==> config.mk <==
export PLATFORM = asap7
export DESIGN_NAME = rv32i_fetch_unit
export DESIGN_NICKNAME = d
export VERILOG_FILES = /design/src/rtl/rv32i_fetch_pkg.sv /design/src/rtl/rv32i_fetch_unit_fifo.sv /design/src/rtl/rv32i_fetch_unit.sv
export SDC_FILE = /design/constraint.sdc
export NUM_CORES = 1
export LEC_CHECK = 0
export ABC_CLOCK_PERIOD_IN_PS = 440
export BUFFER_PORTS_ARGS = -buffer_cell BUFx2_ASAP7_75t_R
export CAP_MARGIN = 15
export CORE_ASPECT_RATIO = 1.75
export CORE_MARGIN = 2
export CORE_UTILIZATION = 28
export CORNER = WC
export DETAILED_ROUTE_END_ITERATION = 6
export GPL_TIMING_DRIVEN = 0
export HOLD_SLACK_MARGIN = 12.0
export SLEW_MARGIN = 20
export SYNTH_ARGS = -nofsm -noshare
export SYNTH_HDL_FRONTEND = slang
export SYNTH_SLANG_ARGS = --single-unit
==> constraint.sdc <==
# times in ps, capacitances in fF
create_clock -name clk -period 440 [get_ports clk]
set_input_delay 44 -clock clk [delete_from_list [all_inputs] [get_ports clk]]
set_output_delay 44 -clock clk [all_outputs]
set_load 5 [all_outputs]
==> src/rtl/rv32i_fetch_pkg.sv <==
// rtl/rv32i_fetch_pkg.sv - shared constants and types for the RV32I fetch unit
// Provides XLEN, the canonical NOP encoding, the fetch FSM state encoding and
// the {pc, instr} buffer entry layout used by the fetch FIFO.
package rv32i_fetch_pkg;

  localparam int XLEN = 32;
  localparam logic [XLEN-1:0] RV32I_NOP = 32'h0000_0013;

  typedef enum logic [1:0] {
    FETCH = 2'd0,
    WAIT  = 2'd1,
    DRAIN = 2'd2,
    FAULT = 2'd3
  } fetch_state_t;

  typedef struct packed {
    logic [XLEN-1:0] pc;
    logic [XLEN-1:0] instr;
  } fetch_entry_t;

endpackage

==> src/rtl/rv32i_fetch_unit_fifo.sv <==
// rtl/rv32i_fetch_unit_fifo.sv - registered instruction buffer for the fetch unit
// Module rv32i_fetch_fifo: synchronous FIFO, DEPTH entries (power of 2), no bypass.
// Ports:
//   clk, rst       clock, synchronous active-high reset
//   push, wdata    write an entry (ignored when full unless a pop happens too)
//   pop            drop the head entry (ignored when empty)
//   flush          empty the buffer; wins over push and pop
//   rdata          head entry, meaningful only while count != 0
//   count          number of valid entries, 0..DEPTH
module rv32i_fetch_fifo #(
  parameter int WIDTH = 64,
  parameter int DEPTH = 2,
  parameter int CW    = $clog2(DEPTH) + 1
) (
  input  logic             clk,
  input  logic             rst,
  input  logic             push,
  input  logic             pop,
  input  logic             flush,
  input  logic [WIDTH-1:0] wdata,
  output logic [WIDTH-1:0] rdata,
  output logic [CW-1:0]    count
);

  localparam int AW = $clog2(DEPTH);
  localparam logic [CW-1:0] FULL_COUNT = CW'(DEPTH);

  logic [WIDTH-1:0] mem [DEPTH];
  logic [AW-1:0]    wr_ptr;
  logic [AW-1:0]    rd_ptr;
  logic             do_push;
  logic             do_pop;

  assign do_pop  = pop && (count != '0);
  // A full buffer still accepts a write when the head leaves in the same cycle.
  assign do_push = push && ((count != FULL_COUNT) || do_pop);

  always_ff @(posedge clk) begin
    if (rst || flush) begin
      wr_ptr <= '0;
      rd_ptr <= '0;
      count  <= '0;
    end else begin
      if (do_push) wr_ptr <= wr_ptr + AW'(1);
      if (do_pop)  rd_ptr <= rd_ptr + AW'(1);
      count <= count + CW'(do_push) - CW'(do_pop);
    end
  end

  always_ff @(posedge clk) begin
    if (do_push && !flush && !rst) mem[wr_ptr] <= wdata;
  end

  assign rdata = mem[rd_ptr];

endmodule

==> src/rtl/rv32i_fetch_unit.sv <==
// rtl/rv32i_fetch_unit.sv - RV32I instruction fetch front end
// Holds the fetch PC, issues one word request at a time to instruction memory,
// buffers returned words with their PC and hands them to the decoder.
// Optional feature macro: RV32I_FETCH_MISALIGN_EN (misaligned redirect fault).
// Ports:
//   clk, rst                    clock, synchronous active-high reset
//   imemReq/imemAddr/imemGnt    request channel, address held until grant
//   imemRvalid/imemRdata        in-order read response
//   redirectValid/redirectPc    new fetch PC from branch/jump/trap resolution
//   instrValid/instrReady       decoder handshake on the buffer head
//   instrOut/instrPc            head instruction (NOP when invalid) and its PC
//   fetchFault                  sticky misaligned-redirect flag
module rv32i_fetch_unit
  import rv32i_fetch_pkg::*;
#(
  parameter logic [31:0] RESET_PC   = 32'h0000_0000,
  parameter int          FIFO_DEPTH = 2
) (
  input  logic            clk,
  input  logic            rst,
  output logic            imemReq,
  output logic [XLEN-1:0] imemAddr,
  input  logic            imemGnt,
  input  logic            imemRvalid,
  input  logic [XLEN-1:0] imemRdata,
  input  logic            redirectValid,
  input  logic [XLEN-1:0] redirectPc,
  output logic            instrValid,
  input  logic            instrReady,
  output logic [XLEN-1:0] instrOut,
  output logic [XLEN-1:0] instrPc,
  output logic            fetchFault
);

  localparam int CW = $clog2(FIFO_DEPTH) + 1;
  localparam logic [CW-1:0] DEPTH_C = CW'(FIFO_DEPTH);

  fetch_state_t    state, state_next;
  logic [XLEN-1:0] fetch_pc, pc_next;
  logic            fault, fault_next;
  logic [CW-1:0]   fifo_count, count_next;
  logic            push, pop, flush, gnt_taken;
  logic [XLEN-1:0] redir_pc;
  logic            redir_misaligned;
  fetch_entry_t    head, push_entry;

`ifdef RV32I_FETCH_MISALIGN_EN
  assign redir_misaligned = redirectPc[1:0] != 2'b00;
`else
  logic unused_redirect_low;
  assign unused_redirect_low = ^redirectPc[1:0];
  assign redir_misaligned    = 1'b0;
`endif
  // The request address must stay word aligned even for a faulting redirect.
  assign redir_pc = {redirectPc[XLEN-1:2], 2'b00};

  assign gnt_taken  = imemReq && imemGnt;
  assign pop        = instrValid && instrReady;
  assign push_entry = '{pc: fetch_pc, instr: imemRdata};

  always_comb begin
    state_next = state;
    pc_next    = fetch_pc;
    fault_next = fault;
    push       = 1'b0;
    flush      = 1'b0;
    if (redirectValid) begin
      flush   = 1'b1;
      pc_next = redir_pc;
      if (redir_misaligned) begin
        fault_next = 1'b1;
        state_next = FAULT;
      end else begin
        fault_next = 1'b0;
        case (state)
          FETCH:       state_next = gnt_taken ? DRAIN : FETCH;
          // The outstanding response is stale: drop it now or drain it later.
          WAIT, DRAIN: state_next = imemRvalid ? FETCH : DRAIN;
          default:     state_next = FETCH;
        endcase
      end
    end else begin
      case (state)
        FETCH: if (gnt_taken) state_next = WAIT;
        WAIT: if (imemRvalid) begin
          push       = 1'b1;
          pc_next    = fetch_pc + 32'd4;
          state_next = FETCH;
        end
        DRAIN: if (imemRvalid) state_next = FETCH;
        default: state_next = state;
      endcase
    end
    count_next = flush ? '0 : fifo_count + CW'(push) - CW'(pop);
  end

  always_ff @(posedge clk) begin
    if (rst) begin
      state    <= FETCH;
      fetch_pc <= RESET_PC;
      fault    <= 1'b0;
      imemReq  <= 1'b0;
    end else begin
      state    <= state_next;
      fetch_pc <= pc_next;
      fault    <= fault_next;
      // Request only while a free slot is guaranteed for the returning word.
      imemReq  <= (state_next == FETCH) && (count_next < DEPTH_C);
    end
  end

  rv32i_fetch_fifo #(
    .WIDTH($bits(fetch_entry_t)),
    .DEPTH(FIFO_DEPTH),
    .CW   (CW)
  ) u_fifo (
    .clk  (clk),
    .rst  (rst),
    .push (push),
    .pop  (pop),
    .flush(flush),
    .wdata(push_entry),
    .rdata(head),
    .count(fifo_count)
  );

  assign imemAddr   = fetch_pc;
  assign instrValid = fifo_count != '0;
  assign instrOut   = instrValid ? head.instr : RV32I_NOP;
  assign instrPc    = instrValid ? head.pc : '0;
  assign fetchFault = fault;

endmodule

==> results.py, run 1 <==
metrics = {
    "final_layout": {
        "regArea_um2": 47.2,
        "layout.cells.non_filler": 1604,
        "multi_input_area_um2": 66.6,
        "nets": 1450,
        "antenna_cells": 0,
        "drive_above_1_share_pct": 50.9,
        "final_common_cell": "BUFx2",
        "fin_area_um2": 175,
        "fillerInstances": 2319,
        "final_cell_mix": "BUFx2, INVx1, DFFHQNx1",
        "layout-area-overhead-vs-synth_pct": 29.8,
    },
    "outcome": {
        "status": "finished with violations",
        "failed_checks": "negative setup slack",
    },
    "detailed_routing": {
        "avgViaCountPerCell": 7.22,
        "wl_m4_um": 402,
        "ant_nets": 0,
        "drt-wirelength-per-cell_um": 2.68,
        "drtIter0Drc": 269,
        "dr.pass1.iters": 5,
        "m2_length_mm": 1.54,
        "num_vias": 11600,
        "m3_length_mm": 2.24,
        "remaining_drc_errors": 0,
        "wl_mm": 4.30,
    },
    "floorplan": {
        "die_area_um2": 678,
        "coreArea_um2": 471,
        "die_h_um": 33.0,
        "initial_core_util_pct": 28.5,
        "die_w_um": 20.6,
        "io_pins": 169,
        "row_count": 106,
    },
    "pwr": {
        "switching_share_pct": 24.0,
        "powerDensity_nw_per_um2": 5780,
        "seq_power_share_pct": 42.4,
        "switchingPower_uw": 242,
        "p_int_uw": 765,
        "ir_drop_mv": 3.75,
        "pwr-share-comb_pct": 14.9,
        "p_leak_nw": 2760,
        "p_clk_share_pct": 42.7,
    },
    "placement": {
        "dp_hpwl_mm": 3.28,
        "placed_area_um2": 152,
        "io_buffers": 160,
        "place_congestion": 0.539,
        "placedCellCount": 1507,
    },
    "sta": {
        "worst_slack_ps": -26.4,
        "finClkSkew_ps": 8.45,
        "finalSetupViolations": 55,
        "fin_crit_sh_pct": 106,
        "tns_ps": -971,
        "rsz0062_at_grt": "true",
        "max_freq_ghz": 2.14,
        "tightest_slew_ps": 136,
        "relSlewSlack_pct": 57.4,
        "slew_violations": 0,
        "hold_violations": 0,
        "period_needed_ps": 466,
    },
    "synthesis": {
        "synth_cell_types": 31,
        "ys.flop_type": "DFFHQNx1",
        "syn_area_um2": 134,
        "async_flop_share_pct": 0,
        "ys_seq_elements": 162,
        "synth-seq-area-share_pct": 35.1,
        "yosys_warnings": 1,
        "synth.avg_cell_area_um2": 0.119,
        "synth_cells": 1131,
    },
    "worst_setup_path": {
        "critPathKind": "flip-flop to output pin",
        "start_kind": "flip-flop",
        "rr_worst_depth": 6,
        "critical_path.endpoint_type": "output pin",
        "worstPathArrival_ps": 422,
        "critPathRequiredTime_ps": 396,
        "path_max_fanout": 8,
    },
    "worst_hold_path": {
        "hold_class": "input port to flip-flop",
        "hold_depth": 4,
    },
    "global_route": {
        "overflow": 0,
        "grt_pass1_vias": 10800,
        "grt_busiest_layer": "M3",
        "grt_util_m4_pct": 2.44,
        "use_m2_pct": 15.0,
        "grtUsagem3_pct": 16.2,
        "grt_use_total_pct": 7.40,
        "grt_max_degree": 18,
        "grt_pass1_wl_mm": 6.30,
    },
    "clock_network": {
        "cts_num_sinks": 162,
        "htreeDepth": 4,
        "clk_pin_slew_ps": 20,
        "cts_tree": "done",
        "cts-root-buf": "BUFx8",
        "clk_latency_ps": 115,
        "clock_path_buffers": 2,
        "numCtsBuffers": 17,
    },
    "job": {
        "maxCapViolCount": 0,
    },
}
sequential cells by signal, indices dropped and copies added (netlist names), named ones only:
name           flops
imemAddr          30
imemReq            1
state              2
u_fifo.count       2
u_fifo.mem       124
u_fifo.rd_ptr      1
u_fifo.wr_ptr      1
through the flow:
stage	util (%)	power (mW)	hold slack (ps)	setup WS (ps)
detailed placement	32.3	0.572	85.7	-77.4
floorplan	-	0.541	55.1	2.75
CTS	36.4	1.01	12.0	-35.2
global route	37.0	1.03	12.2	-41.6
finish	37.0	1.01	15.6	-26.4
global placement	32.3	0.571	84.1	-77.2
cell usage after synthesis, drive strengths merged, types with 12 or more instances:
master	number	share of area (%)
OA21	136	10
BUF	190	11
AND3	20	1.3
OR5	135	12
INV	168	5.5
OR2	12	0.78
NAND2	73	4.8
OR3	25	1.6
AO32	16	1.4
OA211	65	5.6
NOR2	25	1.6
OR4	17	1.3
AND2	15	0.98
AO21	13	0.85
DFFHQN	162	35
repair_timing:
item                                    4_1_cts  5_1_grt
endpoints found under the setup margin      200      192
setup buffers                                23       15
endpoints found under the hold margin        86        2
pin swaps                                    30       15
resized for setup                           249       79
cloned                                        3        2
hold buffers                                 58        2
cell type report:
class	instances	share of cell area [%]
plain buffers	154	8.32
flip-flops and latches	162	27.1
tie cells	5	0.125
repair buffers	262	14.2
well taps	212	3.54
clock inverters	4	0.184
clock buffers	27	4.23
inverters	168	4.25
multi-input cells	610	38.1
per-layer routing:
metal	vias to the layer above	share of wire (%)
M3	686	52
M1	4453	-
M4	89	9.4
M5	0	2.6
M6	0	0
M2	6347	36
M7	-	0
power by group through the flow:
stage | Clock (mW) | Combinational, mW | Sequential (mW)
CTS | 0.433 | 0.148 | 0.427
detailed placement | 0 | 0.135 | 0.437
finish | 0.431 | 0.150 | 0.428
global placement | 0 | 0.134 | 0.437
floorplan | 0 | 0.107 | 0.434
global route | 0.445 | 0.159 | 0.430
final timing paths:
path,startpoint,end,slack (ps)
setup reg to reg,state[1],u_fifo.mem[1][9],6
setup / recovery,u_fifo.count[1],instrOut[28],-26
hold / removal,redirectPc[15],imemAddr[15],16
hold reg to reg,u_fifo.mem[1][9],u_fifo.mem[1][9],101
critical path, cell delays in order, from the launching register on:
cell and delay, ps:
DFFHQNx1 83, NAND2x1 29, BUFx6f 45, BUFx6f 35, OA211x2 55, BUFx3 30
BUFx6f 28
cell families after synthesis:
family / count (synthesis) / synth area share [%]
buffers and inverters: 358 / 16.0
flip-flops: 162 / 35.1
AND/OR/NAND/NOR: 340 / 25.7
XOR/XNOR: 4 / 0.477
AO/OA/AOI/OAI: 266 / 22.6
other: 1 / 0.0325
No activity file was read; power rests on OpenSTA's default activity.
==> run 2, diff against run 1 <==
--- a/config.mk
+++ b/config.mk
@@ -6,7 +6,7 @@
 export NUM_CORES = 1
 export LEC_CHECK = 0
 export ABC_CLOCK_PERIOD_IN_PS = 440
-export BUFFER_PORTS_ARGS = -buffer_cell BUFx2_ASAP7_75t_R
+export BUFFER_PORTS_ARGS = -buffer_cell BUFx4_ASAP7_75t_R
 export CAP_MARGIN = 15
 export CORE_ASPECT_RATIO = 1.75
 export CORE_MARGIN = 2
==> constraint.sdc (replaced) <==
# times in ps, capacitances in fF
create_clock -name clk -period 440 [get_ports clk]
set_input_delay 88 -clock clk [delete_from_list [all_inputs] [get_ports clk]]
set_output_delay 88 -clock clk [all_outputs]
set_load 5 [all_outputs]
==> run 2 against run 1 <==
Net effect: the run still ends with negative setup slack unresolved; non-clock buffer count shrank 82; via count shrank 2.9%; first-iteration DRC count shrank 14%; design area shrank 0.73%; maximum frequency shrank 7.3%; utilization shrank 0.27 points; combinational power is essentially flat; critical path type unchanged; critical endpoint is now instrPc[20].
==> results.py, run 2 (synthesized netlist as in run 1, its figures left out) <==
metrics = {
    "sta": {
        "finClkSkew_ps": 7.95,
        "fin_crit_sh_pct": 114,
        "rsz0062_at_grt": "true",
        "slew_violations": 0,
        "finalSetupViolations": 63,
        "period_needed_ps": 503,
        "relSlewSlack_pct": 59.3,
        "worst_slack_ps": -63.1,
        "max_freq_ghz": 1.99,
        "worst_hold_slack_ps": 22.3,
        "tightest_slew_ps": 130,
        "tns_ps": -3184,
        "hold_violations": 0,
    },
    "final_layout": {
        "drive_above_1_share_pct": 47.7,
        "regMostFlops": "u_fifo.mem",
        "fillerInstances": 2268,
        "multi_input_area_um2": 66.4,
        "largest_reg_flops": 124,
        "final_cell_mix": "INVx1, DFFHQNx1, OA21x2",
        "layout.cells.non_filler": 1521,
        "final_common_cell": "INVx1",
        "antenna_cells": 0,
        "final_util_pct": 36.8,
        "regArea_um2": 47.2,
        "layout-area-overhead-vs-synth_pct": 28.9,
        "nets": 1368,
    },
    "pwr": {
        "p_leak_nw": 2830,
        "ir_drop_mv": 4.87,
        "power_mw": 1.03,
        "powerDensity_nw_per_um2": 5950,
    },
    "clock_network": {
        "cts_num_sinks": 162,
        "numCtsBuffers": 17,
        "cts_tree": "done",
        "clk_pin_slew_ps": 19,
        "htreeDepth": 4,
        "clk_latency_ps": 114,
        "cts-root-buf": "BUFx8",
        "clock_path_buffers": 2,
    },
    "global_route": {
        "grt_pass1_wl_mm": 6.27,
        "grt_max_degree": 18,
        "overflow": 0,
        "grt_pass1_vias": 10300,
        "grt_use_total_pct": 7.42,
    },
    "placement": {
        "placedCellCount": 1507,
        "io_buffers": 160,
        "place_congestion": 0.542,
        "dp_hpwl_mm": 3.26,
    },
    "outcome": {
        "failed_checks": "negative setup slack",
        "status": "finished with violations",
    },
    "worst_setup_path": {
        "reg2reg_from": "imemAddr[27]",
        "critical_path.endpoint_type": "output pin",
        "critical_path.slowest_cell": "DFFHQNx1",
        "worstSetupPathDepth": 6,
        "worstPathCellList": "BUFx6f > BUFx12f > BUFx12f > NAND2x1 > OA211x2 > BUFx6f",
        "cp_num_buf_inv": 4,
        "worstPathArrival_ps": 415,
        "reg2reg_setup_slack_ps": 8,
        "critPathKind": "flip-flop to output pin",
        "critPathRequiredTime_ps": 352,
        "start_kind": "flip-flop",
        "path_max_fanout": 8,
        "crit_path_end": "instrPc[20]",
        "r2r_end": "imemAddr[31]",
        "path_delay_family": "buffers and inverters",
        "rr_worst_depth": 5,
        "max_stage_delay_ps": 79,
    },
    "job": {
        "maxCapViolCount": 0,
    },
    "floorplan": {
        "io_pins": 169,
        "die_h_um": 33.0,
        "die_area_um2": 678,
        "initial_core_util_pct": 28.5,
        "row_count": 106,
        "die_w_um": 20.6,
        "coreArea_um2": 471,
    },
    "detailed_routing": {
        "drt-wirelength-per-cell_um": 2.80,
        "num_vias": 11200,
        "remaining_drc_errors": 0,
        "m3_length_mm": 2.18,
        "wl_mm": 4.26,
        "ant_nets": 0,
        "drtIter0Drc": 230,
        "dr.pass1.iters": 4,
        "wl_m4_um": 443,
        "avgViaCountPerCell": 7.39,
        "m2_length_mm": 1.50,
    },
    "worst_hold_path": {
        "hold_class": "input port to flip-flop",
    },
}
## run 2: cell types whose count changed in the layout (fill, tap and decap cells not counted), moves of 3 or more
cell / change
INVx2: +3
BUFx3: -22
BUFx12f: +7
BUFx4f: -5
BUFx6f: +9
NAND2x1: +4
BUFx2: -169
INVx1: -3
BUFx4: +97
NAND2x2: -4
## run 2: metal layers
layer	global-route usage [%]	part of all wire, %	up-vias
M7	0.0331	0.023	-
M6	0	0	2
M5	2.11	3.1	2
M4	2.87	10	79
M3	16.0	51	709
M2	14.9	35	6155
M1	-	-	4288
## run 2: area by class of cell
type	count	share of cell area, %
Clock inverter	3	0.126
Buffer	129	7.39
Tap cell	212	3.57
Multi-Input combinational cell	610	38.3
Sequential cell	162	27.3
Clock buffer	27	4.60
Timing Repair Buffer	205	14.3
Inverter	168	4.32
Tie cell	5	0.126
## run 2: repair_timing
| item | 4_1_cts | 5_1_grt |
|---|---|---|
| setup buffers | 25 | 8 |
| hold buffers | 0 | 0 |
| endpoints found under the hold margin | 0 | 0 |
| endpoints found under the setup margin | 200 | 185 |
| gates resized for setup | 257 | 25 |
| pin swaps | 31 | 9 |
| cloned | 11 | 1 |
## run 2: worst min path at each step
stage | start | to | slack [ps] | depth (start not counted)
after floorplan | u_fifo.mem[1][10] | u_fifo.mem[1][10] | 99 | 2
after global placement | u_fifo.mem[1][55] | u_fifo.mem[1][55] | 100 | 2
after detailed placement | u_fifo.mem[1][14] | u_fifo.mem[1][14] | 100 | 2
after CTS | redirectPc[6] | imemAddr[6] | 18 | 3
after global routing | redirectPc[6] | imemAddr[6] | 18 | 3
final | redirectPc[6] | imemAddr[6] | 22 | 3
## run 2: tightest hold or removal path: stages
cell and delay, ps:
BUFx4 34, NAND2x1 17, AOI21x1 15
## run 2: through the flow
stage          area [um2]  worst slack, ps
2_1_floorplan         135             2.75
3_3_place_gp          157            -76.7
3_5_place_dp          157            -74.8
4_1_cts               172            -66.1
5_1_grt               173            -75.8
6_report              173            -63.1
## run 2: power by group
part,total [mW],switching (mW),internal (mW)
Sequential,0.427,0.0253,0.402
Clock,0.455,0.148,0.307
Combinational,0.149,0.0641,0.0823
Total,1.03,0.238,0.791
